[src/rtl/gate_exerciser_pkg.sv]
// Shared types and constants for the 2-input AND gate exerciser:
// FSM states, vector count and the expected-output truth table.
package gate_exerciser_pkg;

  typedef enum logic [2:0] {
    IDLE,
    APPLY,
    SETTLE,
    SAMPLE,
    DONE
  } state_t;

  localparam int NUM_VECS = 4;
  localparam logic [1:0] LAST_VEC = 2'(NUM_VECS - 1);

  // Bit i is the AND output for {a,b} = i.
  localparam logic [NUM_VECS-1:0] AND_TRUTH = 4'b1000;

  function automatic logic expected_y(input logic [1:0] vec);
    return AND_TRUTH[vec];
  endfunction

endpackage

[src/rtl/gate_exerciser_settle.sv]
// Down-counting settle timer: load sets the count, then it decrements to
// zero and holds there; expired is high whenever the count is zero.
module settle_timer #(
  parameter int CNT_W = 8
) (
  input  logic             clk,
  input  logic             rst,
  input  logic             load,
  input  logic [CNT_W-1:0] load_value,
  output logic             expired
);

  logic [CNT_W-1:0] count;

  always_ff @(posedge clk or posedge rst) begin
    if (rst) begin
      count <= '0;
    end else if (load) begin
      count <= load_value;
    end else if (count != '0) begin
      count <= count - CNT_W'(1);
    end
  end

  assign expired = (count == '0);

endmodule

[src/rtl/gate_exerciser.sv]
// Drives all four input vectors into a 2-input AND gate, waits a settle time,
// checks each response and reports the result. Define GATE_EXERCISER_LOOP_EN for continuous looping with a stop input.
module gate_exerciser
  import gate_exerciser_pkg::*;
#(
  parameter int SETTLE_CYCLES = 4,
  parameter int ERR_W         = 8
) (
  input  logic             clk,
  input  logic             rst,
  input  logic             start,
`ifdef GATE_EXERCISER_LOOP_EN
  input  logic             stop,
`endif
  input  logic             dut_y,
  output logic             dut_a,
  output logic             dut_b,
  output logic             busy,
  output logic             done,
  output logic             pass,
  output logic [ERR_W-1:0] err_count,
  output logic [1:0]       fail_vec
);

  localparam int CNT_W = 8;
  localparam logic [CNT_W-1:0] SETTLE_LOAD = CNT_W'(SETTLE_CYCLES - 1);

  state_t           state;
  logic [1:0]       vec;
  logic             load;
  logic             expired;
  logic             mismatch;
  logic [ERR_W-1:0] err_next;
`ifdef GATE_EXERCISER_LOOP_EN
  logic             stop_req;
`endif

  assign load     = (state == APPLY);
  assign mismatch = (dut_y != expected_y(vec));
  assign err_next = (mismatch && (err_count != '1)) ? err_count + ERR_W'(1) : err_count;

  settle_timer #(.CNT_W(CNT_W)) u_settle_timer (
    .clk       (clk),
    .rst       (rst),
    .load      (load),
    .load_value(SETTLE_LOAD),
    .expired   (expired)
  );

  always_ff @(posedge clk or posedge rst) begin
    if (rst) begin
      state     <= IDLE;
      vec       <= '0;
      dut_a     <= 1'b0;
      dut_b     <= 1'b0;
      busy      <= 1'b0;
      done      <= 1'b0;
      pass      <= 1'b0;
      err_count <= '0;
      fail_vec  <= '0;
`ifdef GATE_EXERCISER_LOOP_EN
      stop_req  <= 1'b0;
`endif
    end else begin
`ifdef GATE_EXERCISER_LOOP_EN
      // stop may be a short pulse; remember it until the pass boundary.
      if (stop && busy) stop_req <= 1'b1;
`endif
      case (state)
        IDLE, DONE: begin
          if (start) begin
            state     <= APPLY;
            vec       <= '0;
            busy      <= 1'b1;
            done      <= 1'b0;
            pass      <= 1'b0;
            err_count <= '0;
            fail_vec  <= '0;
`ifdef GATE_EXERCISER_LOOP_EN
            stop_req  <= 1'b0;
`endif
          end
        end
        APPLY: begin
          dut_a <= vec[1];
          dut_b <= vec[0];
          done  <= 1'b0;
          state <= SETTLE;
        end
        SETTLE: begin
          if (expired) state <= SAMPLE;
        end
        SAMPLE: begin
          err_count <= err_next;
          // A zero count before this sample means this is the first mismatch.
          if (mismatch && (err_count == '0)) fail_vec <= vec;
          if (vec == LAST_VEC) begin
            done <= 1'b1;
            pass <= (err_next == '0);
`ifdef GATE_EXERCISER_LOOP_EN
            if (stop_req || stop) begin
              state <= DONE;
              busy  <= 1'b0;
            end else begin
              state <= APPLY;
              vec   <= '0;
            end
`else
            state <= DONE;
            busy  <= 1'b0;
`endif
          end else begin
            vec   <= vec + 2'd1;
            state <= APPLY;
          end
        end
        default: state <= IDLE;
      endcase
    end
  end

endmodule

[config.mk]
export PLATFORM = ihp-sg13g2
export DESIGN_NAME = gate_exerciser
export DESIGN_NICKNAME = d
export VERILOG_FILES = /design/src/rtl/gate_exerciser_pkg.sv /design/src/rtl/gate_exerciser_settle.sv /design/src/rtl/gate_exerciser.sv
export SDC_FILE = /design/constraint.sdc
export NUM_CORES = 1
export LEC_CHECK = 0
export BUFFER_PORTS_ARGS = -buffer_cell sg13g2_buf_2
export CORE_UTILIZATION = 35
export DETAILED_ROUTE_END_ITERATION = 12
export GPL_ROUTABILITY_DRIVEN = 0
export PLACE_DENSITY = 0.51
export SETUP_SLACK_MARGIN = 0.1
export SYNTH_ARGS = -nofsm -noshare
export SYNTH_HDL_FRONTEND = slang
export SYNTH_SLANG_ARGS = --single-unit
export TNS_END_PERCENT = 100
[constraint.sdc]
create_clock -name clk -period 1.55 [get_ports clk]
set_input_delay 0.155 -clock clk [delete_from_list [all_inputs] [get_ports clk]]
set_output_delay 0.155 -clock clk [all_outputs]
set_load 0.02 [all_outputs]
# After elaboration in Yosys (flattened, before gate mapping)
# Cells that the tools add are included.
# word_totals
input_bits,4
register_bits,28
# classes
reduce_logical,17
eq_ne,12
order_cmp,1
n_addsub,3
n_mux,24
# op_table
op,n
8-bit two-way mux,4
8-bit zero test,3
8-bit one-hot mux with 2 select lines,1
3-bit one-hot mux with 4 select lines,1
3-bit AND reduction,4
"2-bit inequality test, second input constant",5
3-bit two-way mux,3
"8-bit by 1-bit adder with 8-bit output, second input constant",1
"8-bit inequality test, second input constant",1
2-bit one-hot mux with 2 select lines,2
8-bit nonzero test,1
"8-bit by 1-bit subtractor with 8-bit output, second input constant",1
"3-bit by 2-bit equality test with 1-bit output, second input constant",2
1-bit two-way mux,6
2-bit two-way mux,3
1-bit one-hot mux with 2 select lines,2
2-bit AND reduction,2
2-bit nonzero test,2
"3-bit by 1-bit equality test with 1-bit output, second input constant",1
"3-bit equality test, second input constant",1
3-bit zero test,1
"2-bit by 3-bit less-than comparator with 1-bit output, second input constant",1
1-bit one-hot mux with 3 select lines,1
3-bit nonzero test,1
6 further kinds,7

# Logic depth before layout (Yosys ltp)
# Gate-level depths: netlist of run 1.
# depth
depth_word,8
depth_mapped,6
mapped_depth_nobuf,4

# By module
# Synthesis of run 1 repeated with hierarchy kept, for this count alone.
# hier_totals
cells_unflattened,165
hier_area_um2,2737.8
# modules_own_cells
module,instances,cells_each,area_per_inst_um2,seq_area_each_um2
gate_exerciser,1,110,1874.2,979.8
settle_timer,1,55,863.6,391.9

# Worst setup path before layout of run 1
# Ideal clock, no wire load.
# synth_timing
path_kind,register to register
from,reg vec[0]
to,reg fail_vec[0]
path_stages_with_launch,5
slack_ns,0.530
arrival_time_ns,0.898
required_ns,1.428
synth_period_minus_slack_ns,1.020
setup_time_ns,0.122
cell_sequence,dfrbpq_1 nand2_2 xnor2_1 and4_1 mux2_1
# synth_between
elab_chain_len,6
elab_cells_between_ends,8
# synth_lines
element,line,source
from (decl),gate_exerciser.sv:29,logic [1:0] vec;
from (signal assigned),gate_exerciser.sv:113,vec <= vec + 2'd1;
1-bit binary-select mux with 2-bit select,gate_exerciser_pkg.sv:20,return AND_TRUTH[vec];
1-bit two-way mux (implied by the code),gate_exerciser_pkg.sv:20,
1-bit inequality test,gate_exerciser.sv:39,assign mismatch = (dut_y != expected_y(vec));
1-bit logical AND,gate_exerciser.sv:96,if (mismatch && (err_count == '0)) fail_vec <= vec;
2-bit inequality test (no source line),n/a,
3-bit AND reduction (no source line),n/a,
to (signal assigned),gate_exerciser.sv:96,
to (decl),gate_exerciser.sv:22,output logic [1:0] fail_vec
# Several ways; a longest one is shown, not always the timed one. The select of a mux whose other input is x is not followed.
# A chain may end at the register's enable or synchronous reset.

# Worst setup path in the final report of run 1
# layout_timing
from,reg state[1]
to,reg err_count[4]
# layout_between
elab_chain_len,4
elab_cells_between_ends,8
# layout_lines
element,line,source
from (decl),gate_exerciser.sv:28,state_t state;
from (signal assigned),gate_exerciser.sv:52,state <= IDLE;
from (signal assigned),gate_exerciser.sv:72,state <= APPLY;
from (signal assigned),gate_exerciser.sv:88,state <= SETTLE;
3-bit equality test or 3-bit zero test (tied branches),gate_exerciser.sv:69,case (state)
2-bit OR reduction,gate_exerciser.sv:69,
2-bit inequality test (no source line) or 2-bit nonzero test (tied branches),n/a,
2-bit AND reduction (no source line),n/a,
to (signal assigned),gate_exerciser.sv:94,err_count <= err_next;
to (decl),gate_exerciser.sv:21,"output logic [ERR_W-1:0] err_count,"
# Several ways; a longest one is shown, not always the timed one.

==> metrics.txt, run 1 <==
# TYPE chip_impl_metric gauge
chip_impl_metric{name="fraction_of_the_mapped_netlist_area_in_simple_logic_gates",unit="%"} 23.9
chip_impl_metric{name="starting_density_of_the_core",unit="%"} 36.6
chip_impl_metric{name="post_synthesis_mux_area_share",unit="%"} 7.64
chip_impl_metric{name="num_io_pins",unit=""} 19
chip_impl_metric{name="cts_max_path_buffers",unit=""} 2
chip_impl_metric{name="first_pass_iteration_count_of_the_detailed_router",unit=""} 4
chip_impl_metric{name="synth_area_per_cell",unit="um2"} 18.1
chip_impl_info{name="clock_tree.root_cell",value="sg13g2_buf_4"} 1
chip_impl_metric{name="cts_hold_buffers",unit=""} 0
chip_impl_metric{name="buffer_ports.inserted",unit=""} 18
chip_impl_metric{name="total_power_per_unit_cell_area",unit="nW/um2"} 764
chip_impl_metric{name="end_of_flow_core_utilization",unit="%"} 39.6
chip_impl_metric{name="detailroute.via_count",unit=""} 1114
chip_impl_metric{name="number_of_rows_in_the_core_area",unit=""} 22
chip_impl_metric{name="drt-vias-per-instance",unit=""} 6.48
chip_impl_metric{name="syn_area",unit="um2"} 2610
chip_impl_metric{name="place_inst",unit=""} 167
chip_impl_info{name="grt_setup_unrepaired",value="no"} 1
chip_impl_metric{name="finalWirelength",unit="um"} 4360
chip_impl_metric{name="final_min_period_over_clock_period",unit="%"} 77.3
chip_impl_metric{name="ir_worst_vdd",unit="mV"} 2.56
chip_impl_metric{name="post-cts-setup-buffers",unit=""} 0
chip_impl_metric{name="dr.first_iter.drc_count",unit=""} 59
chip_impl_metric{name="min_period",unit="ns"} 1.20
chip_impl_metric{name="syn-num-nets",unit=""} 148
chip_impl_metric{name="die_width",unit="um"} 121
chip_impl_metric{name="final-max-slew-violation-count",unit=""} 0
chip_impl_metric{name="clock_slew_seen_by_the_registers_of_the_worst_setup_and_hold_paths",unit="ns"} 0.05
chip_impl_metric{name="insertion_delay",unit="ns"} 0.19
chip_impl_info{name="post_synth_main_area_contributors",value="sg13g2_dfrbpq_1 53%, sg13g2_mux2_1 7.6%, sg13g2_and2_1 3.8%"} 1
chip_impl_info{name="outcome",value="finished clean"} 1
chip_impl_info{name="netlist.top_cell.by_area",value="sg13g2_dfrbpq_1"} 1
chip_impl_metric{name="leakage",unit="nW"} 281
chip_impl_metric{name="synth-compound-area-share",unit="%"} 8.75
chip_impl_metric{name="hpwlAfterDp",unit="um"} 3360
chip_impl_metric{name="grt_max_degree",unit=""} 9
chip_impl_metric{name="cts_resized",unit=""} 0
chip_impl_metric{name="netlist_instances",unit=""} 144
chip_impl_metric{name="setup_viol",unit=""} 0
chip_impl_metric{name="ratio_of_cells_with_drive_above_1_in_the_final_layout",unit="%"} 16.3
chip_impl_metric{name="detail_route.wl_per_cell",unit="um"} 25.4
chip_impl_metric{name="globalRouteOverflowTotal",unit=""} 0
chip_impl_info{name="synth.top_cells.by_count",value="28 x sg13g2_dfrbpq_1, 11 x sg13g2_and2_1, 11 x sg13g2_mux2_1"} 1
chip_impl_metric{name="vias_in_the_first_global_route",unit=""} 1129
chip_impl_metric{name="post-route-drc-count",unit=""} 0
chip_impl_info{name="post-synth-top-count-cell",value="sg13g2_dfrbpq_1"} 1
chip_impl_metric{name="n_fill_cell",unit=""} 447
chip_impl_metric{name="global_route_wire_length_before_repair",unit="um"} 6900
chip_impl_metric{name="drtAntennaViolNets",unit=""} 0
chip_impl_metric{name="ctsHtreeMaxLevel",unit=""} 2
chip_impl_metric{name="slew-limit-headroom",unit="%"} 87.1
chip_impl_metric{name="tapCellCount",unit=""} 0
chip_impl_metric{name="synth_xor_area_share",unit="%"} 2.22
chip_impl_metric{name="path_max_fanout",unit=""} 8
chip_impl_metric{name="final.setup.tns",unit="ns"} 0
chip_impl_metric{name="report.final.hold_viol_count",unit=""} 0
chip_impl_info{name="timing_worst_setup_path_type",value="flip-flop to flip-flop"} 1
chip_impl_metric{name="arrival",unit="ns"} 1.28
chip_impl_metric{name="fanout_violations",unit=""} 0
chip_impl_metric{name="maxClockFrequency",unit="GHz"} 0.834
chip_impl_metric{name="cts_num_sinks",unit=""} 28
chip_impl_info{name="synth_comb_area_leader",value="simple AND/OR/NAND/NOR gates"} 1
chip_impl_metric{name="yosysWarnings",unit=""} 1
chip_impl_metric{name="area_delta_synth_final",unit="%"} 8.33
chip_impl_metric{name="die_h",unit="um"} 121
chip_impl_info{name="worstHoldPathType",value="primary input to flip-flop"} 1
chip_impl_info{name="timing.critical_path.to_type",value="flip-flop"} 1
chip_impl_info{name="cts_tree",value="done"} 1
chip_impl_metric{name="total_power_draw",unit="mW"} 2.16
chip_impl_metric{name="design.die.area",unit="um2"} 14700
chip_impl_metric{name="nets",unit=""} 178
chip_impl_metric{name="maxCapViolations",unit=""} 0
chip_impl_metric{name="ys_seq_elements",unit=""} 28
chip_impl_metric{name="yosysSeqAreaShare",unit="%"} 52.5
chip_impl_metric{name="standard_cell_core_area",unit="um2"} 7150
chip_impl_metric{name="initial_antenna_violation_count",unit=""} 0
chip_impl_metric{name="area_share_of_the_leading_cell_type_in_the_synthesized_netlist",unit="%"} 52.5
chip_impl_metric{name="count_of_different_cell_masters_after_synthesis",unit=""} 27
chip_impl_metric{name="critical_path_required",unit="ns"} 1.63
chip_impl_metric{name="cts_buffers",unit=""} 5
chip_impl_info{name="dominant_synthesized_flop_cell",value="sg13g2_dfrbpq_1"} 1
chip_impl_metric{name="timing_worst_slew_pin_value",unit="ns"} 0.323
chip_impl_metric{name="n_antenna_cell",unit=""} 0
chip_impl_metric{name="instances_no_fill",unit=""} 172
chip_impl_info{name="timing.critical_path.from_type",value="flip-flop"} 1
chip_impl_metric{name="groute.usage.overall",unit="%"} 4.29
chip_impl_metric{name="timing.clock.skew",unit="ns"} 0.00292
[registers in the layout (all words and copies together) (netlist names)]
name / count
err_count: 8
u_settle_timer.count: 8
state: 3
fail_vec: 2
vec: 2
busy: 1
done: 1
dut_a: 1
dut_b: 1
pass: 1
[metal layers]
metal	global-route usage, %	vias to the layer above	wire [um]
Metal2	10.9	508	2370
Metal1	-	589	-
Metal5	0	-	0
Metal4	0	0	41
Metal3	6.79	17	1950
[stage by stage]
step                hold slack (ns)  setup WS (ns)  area, um2
finish                        0.150          0.351       2830
global route                  0.151          0.278       2830
CTS                           0.144          0.380       2830
detailed placement            0.283          0.397       2760
global placement              0.294          0.441       2760
floorplan                     0.237          0.530       2610
[critical path: stages (launching register included)]
cell	delay, ns
sg13g2_dfrbpq_1	0.28
sg13g2_nand3b_1	0.23
sg13g2_nor2_2	0.21
sg13g2_nand4_1	0.20
sg13g2_mux2_1	0.17
[power breakdown]
group / internal [mW] / switching, mW
logic: 0.253 / 0.285
registers: 1.24 / 0.122
clock network: 0.119 / 0.144
[layout make-up]
| cell class | instances | area (um2) | share of cell area, % |
|---|---|---|---|
| timing repair buffer | 26 | 221 | 7.82 |
| inverter | 10 | 54.4 | 1.92 |
| multi-input combinational | 103 | 1110 | 39.2 |
| sequential | 28 | 1370 | 48.5 |
| clock buffer | 5 | 72.6 | 2.56 |
[final timing paths]
| check | slack, ns | to | depth (start not counted) | from |
|---|---|---|---|---|
| setup / recovery | 0.35 | err_count[4] | 4 | state[1] |
| hold / removal | 0.15 | pass | 3 | dut_y |
| hold reg to reg | 0.29 | pass | 2 | pass |
| setup reg to reg | 0.35 | err_count[4] | 4 | state[1] |
| max in group asynchronous | 1.02 | u_settle_timer.count[4] | 3 | rst |
| min in group asynchronous | 0.25 | dut_a | 2 | rst |
[placed cells by master, fill, tap and decap left out, types with 4 or more instances in the layout]
| master | Yosys | layout |
|---|---|---|
| sg13g2_buf_1 | 1 | 8 |
| sg13g2_nand2b_1 | 4 | 4 |
| sg13g2_mux2_1 | 11 | 11 |
| sg13g2_a21oi_1 | 8 | 8 |
| sg13g2_and2_1 | 11 | 11 |
| sg13g2_xnor2_1 | 4 | 4 |
| sg13g2_a21o_1 | 4 | 4 |
| sg13g2_o21ai_1 | 10 | 10 |
| sg13g2_buf_2 | 0 | 18 |
| sg13g2_nor4_1 | 6 | 6 |
| sg13g2_dfrbpq_1 | 28 | 28 |
| sg13g2_nand2_1 | 7 | 7 |
| sg13g2_buf_4 | 0 | 5 |
| sg13g2_inv_1 | 10 | 10 |
| sg13g2_nand4_1 | 7 | 7 |
| sg13g2_nor2_1 | 10 | 10 |
[kinds of logic (layout without fill, tap and decap cells)]
| group | after synthesis | after routing |
|---|---|---|
| xor+xnor | 4 | 4 |
| buf+inv | 13 | 41 |
| mux | 11 | 11 |
| simple gates | 65 | 65 |
| flops | 28 | 28 |
| compound gates | 23 | 23 |
No activity file was read; power rests on OpenSTA's default activity.
==> run 2, diff against run 1 <==
PLACE_DENSITY = 0.53   (was 0.51)
clock period = 1 ns   (was 1.55 ns; I/O delays follow)
==> run 2 against run 1 <==
Against the previous run: via count is 18% higher; clock power is 75% higher; global-route usage increased by 0.84 points; non-clock buffer count is 43 higher; sequential power up 54%; wire length rose by 21%; critical endpoint is now fail_vec[1]; largest power group unchanged; highest routed layer unchanged.
==> metrics.txt, run 2 (synthesis results as in run 1) <==
# TYPE chip_impl_metric gauge
chip_impl_info{name="timing.critical_path.from_type",value="flip-flop"} 1
chip_impl_metric{name="ir_worst_vdd",unit="mV"} 13.5
chip_impl_metric{name="postLayoutCellArea",unit="um2"} 3300
chip_impl_info{name="largest_registers",value="err_count: 8 flops, u_settle_timer.count: 8 flops, state: 3 flops"} 1
chip_impl_metric{name="ratio_of_cells_with_drive_above_1_in_the_final_layout",unit="%"} 29.8
chip_impl_metric{name="total_power_per_unit_cell_area",unit="nW/um2"} 1160
chip_impl_info{name="cp_top_family",value="simple AND/OR/NAND/NOR gates"} 1
chip_impl_metric{name="globalRouteOverflowTotal",unit=""} 0
chip_impl_metric{name="groute.usage.overall",unit="%"} 5.13
chip_impl_metric{name="report.final.hold_viol_count",unit=""} 0
chip_impl_metric{name="maxClockFrequency",unit="GHz"} 1.00
chip_impl_metric{name="insertion_delay",unit="ns"} 0.20
chip_impl_metric{name="arrival",unit="ns"} 1.08
chip_impl_metric{name="standard_cell_core_area",unit="um2"} 7150
chip_impl_metric{name="starting_density_of_the_core",unit="%"} 36.6
chip_impl_info{name="outcome",value="finished clean"} 1
chip_impl_info{name="timing.hold.worst_endpoint",value="err_count[0]"} 1
chip_impl_metric{name="global_route_wire_length_before_repair",unit="um"} 8190
chip_impl_metric{name="grtUsagemetal3",unit="%"} 7.17
chip_impl_metric{name="crit_path_max_incr_delay",unit="ns"} 0.21
chip_impl_metric{name="initial_antenna_violation_count",unit=""} 0
chip_impl_info{name="crit-reg2reg-capture",value="fail_vec[1]"} 1
chip_impl_metric{name="reg2reg_slack",unit="ns"} 0.004
chip_impl_metric{name="slew-limit-headroom",unit="%"} 91.0
chip_impl_metric{name="total_power_draw",unit="mW"} 3.82
chip_impl_metric{name="cp.buffers_inverters",unit=""} 1
chip_impl_metric{name="grt_max_degree",unit=""} 9
chip_impl_metric{name="die_h",unit="um"} 121
chip_impl_metric{name="design.die.area",unit="um2"} 14700
chip_impl_info{name="rr_startpoint",value="state[1]"} 1
chip_impl_info{name="timing.critical_path.to_type",value="flip-flop"} 1
chip_impl_metric{name="first_pass_iteration_count_of_the_detailed_router",unit=""} 4
chip_impl_metric{name="tapCellCount",unit=""} 0
chip_impl_metric{name="final.setup.worst_slack",unit="ns"} 0.00350
chip_impl_metric{name="die_width",unit="um"} 121
chip_impl_metric{name="setup_viol",unit=""} 0
chip_impl_metric{name="min_period",unit="ns"} 0.996
chip_impl_metric{name="detailedPlace.worstSlack",unit="ns"} -0.0139
chip_impl_metric{name="final_min_period_over_clock_period",unit="%"} 99.6
chip_impl_info{name="worstHoldPathType",value="primary input to flip-flop"} 1
chip_impl_metric{name="post-route-drc-count",unit=""} 0
chip_impl_metric{name="cts_max_path_buffers",unit=""} 2
chip_impl_metric{name="cts_buffers",unit=""} 5
chip_impl_info{name="timing.critical_path.cells",value="buf_1 > nor2b_2 > and2_1 > and4_1 > mux2_1"} 1
chip_impl_metric{name="final.setup.tns",unit="ns"} 0
chip_impl_info{name="cts_tree",value="done"} 1
chip_impl_metric{name="leakage",unit="nW"} 252
chip_impl_metric{name="timing.clock.skew",unit="ns"} 0.00592
chip_impl_metric{name="drt-vias-per-instance",unit=""} 6.04
chip_impl_metric{name="finalWirelength",unit="um"} 5290
chip_impl_metric{name="worst_hold_slack",unit="ns"} 0.0893
chip_impl_metric{name="post_dp_cell_area",unit="um2"} 2900
chip_impl_metric{name="number_of_rows_in_the_core_area",unit=""} 22
chip_impl_metric{name="dr.first_iter.drc_count",unit=""} 171
chip_impl_metric{name="fanout_violations",unit=""} 0
chip_impl_info{name="busiest_layer",value="Metal2"} 1
chip_impl_metric{name="critical_path_required",unit="ns"} 1.09
chip_impl_metric{name="grtUsagemetal2",unit="%"} 14.1
chip_impl_metric{name="hpwlAfterDp",unit="um"} 3730
chip_impl_metric{name="vias_in_the_first_global_route",unit=""} 1286
chip_impl_metric{name="use_metal4",unit="%"} 0.129
chip_impl_metric{name="cts_num_sinks",unit=""} 28
chip_impl_metric{name="maxCapViolations",unit=""} 0
chip_impl_metric{name="ctsHtreeMaxLevel",unit=""} 2
chip_impl_metric{name="worst_reg2reg_path_length_in_cells",unit=""} 5
chip_impl_metric{name="buffer_ports.inserted",unit=""} 18
chip_impl_info{name="layout_common_cells",value="41 x sg13g2_buf_1, 30 x sg13g2_buf_2, 17 x sg13g2_dfrbpq_1, 11 x sg13g2_mux2_1, 11 x sg13g2_dfrbpq_2"} 1
chip_impl_metric{name="nets",unit=""} 221
chip_impl_metric{name="final-max-slew-violation-count",unit=""} 0
chip_impl_metric{name="cts_hold_buffers",unit=""} 0
chip_impl_info{name="critPathSlowestCell",value="sg13g2_dfrbpq_2"} 1
chip_impl_metric{name="path_max_fanout",unit=""} 4
chip_impl_metric{name="area_delta_synth_final",unit="%"} 26.4
chip_impl_info{name="layout.cells.most_common",value="sg13g2_buf_1"} 1
chip_impl_info{name="timing.hold.worst.start",value="start"} 1
chip_impl_info{name="clock_tree.root_cell",value="sg13g2_buf_4"} 1
chip_impl_metric{name="hold_depth",unit=""} 2
chip_impl_metric{name="n_antenna_cell",unit=""} 0
chip_impl_metric{name="num_io_pins",unit=""} 19
chip_impl_metric{name="clock_slew_seen_by_the_registers_of_the_worst_setup_and_hold_paths",unit="ns"} 0.05
chip_impl_metric{name="detail_route.wl_per_cell",unit="um"} 24.3
chip_impl_info{name="timing_worst_setup_path_type",value="flip-flop to flip-flop"} 1
chip_impl_metric{name="timing_worst_slew_pin_value",unit="ns"} 0.225
chip_impl_metric{name="detailroute.via_count",unit=""} 1317
chip_impl_info{name="grt_setup_unrepaired",value="yes"} 1
chip_impl_metric{name="drtAntennaViolNets",unit=""} 0
==> run 2: layout make-up <==
| cell class | count | area (um2) |
|---|---|---|
| timing repair buffer | 69 | 562 |
| fill | 446 | 3840 |
| sequential | 28 | 1390 |
| inverter | 10 | 54.4 |
| clock buffer | 8 | 94.3 |
| multi-input combinational | 103 | 1200 |
==> run 2: report_power, final <==
group	internal, mW	switching [mW]
clock	0.219	0.241
sequential	1.95	0.158
combinational	0.615	0.639
total	2.78	1.04
==> run 2: through the flow <==
stage / utilization, % / instances
floorplan: - / 144
global placement: 40.6 / 185
detailed placement: 40.6 / 185
CTS: 44.3 / 205
global route: 46.2 / 218
finish: 46.2 / 218
==> run 2: repair_timing <==
item | 4_1_cts | 5_1_grt
setup endpoints to repair | 21 | 23
pin swaps | 19 | 21
gates resized for setup | 17 | 11
setup buffers | 12 | 13
==> run 2: worst max path at each step <==
stage	slack (ns)	endpoint	depth (start not counted)	startpoint
final	0.004	fail_vec[1]	5	state[1]
after global routing	-0.04	err_count[6]	4	state[0]
after CTS	0.06	err_count[4]	4	state[0]
after detailed placement	-0.01	fail_vec[0]	3	err_count[2]
after global placement	-0.03	fail_vec[1]	3	err_count[2]
after floorplan	-0.02	fail_vec[0]	4	vec[1]
==> run 2: per-layer routing <==
layer / up-vias / part of all wire [%] / wire (um)
Metal5: - / 0 / 0
Metal4: 0 / 6.4 / 340
Metal3: 62 / 39 / 2040
Metal2: 580 / 55 / 2910
Metal1: 675 / - / -
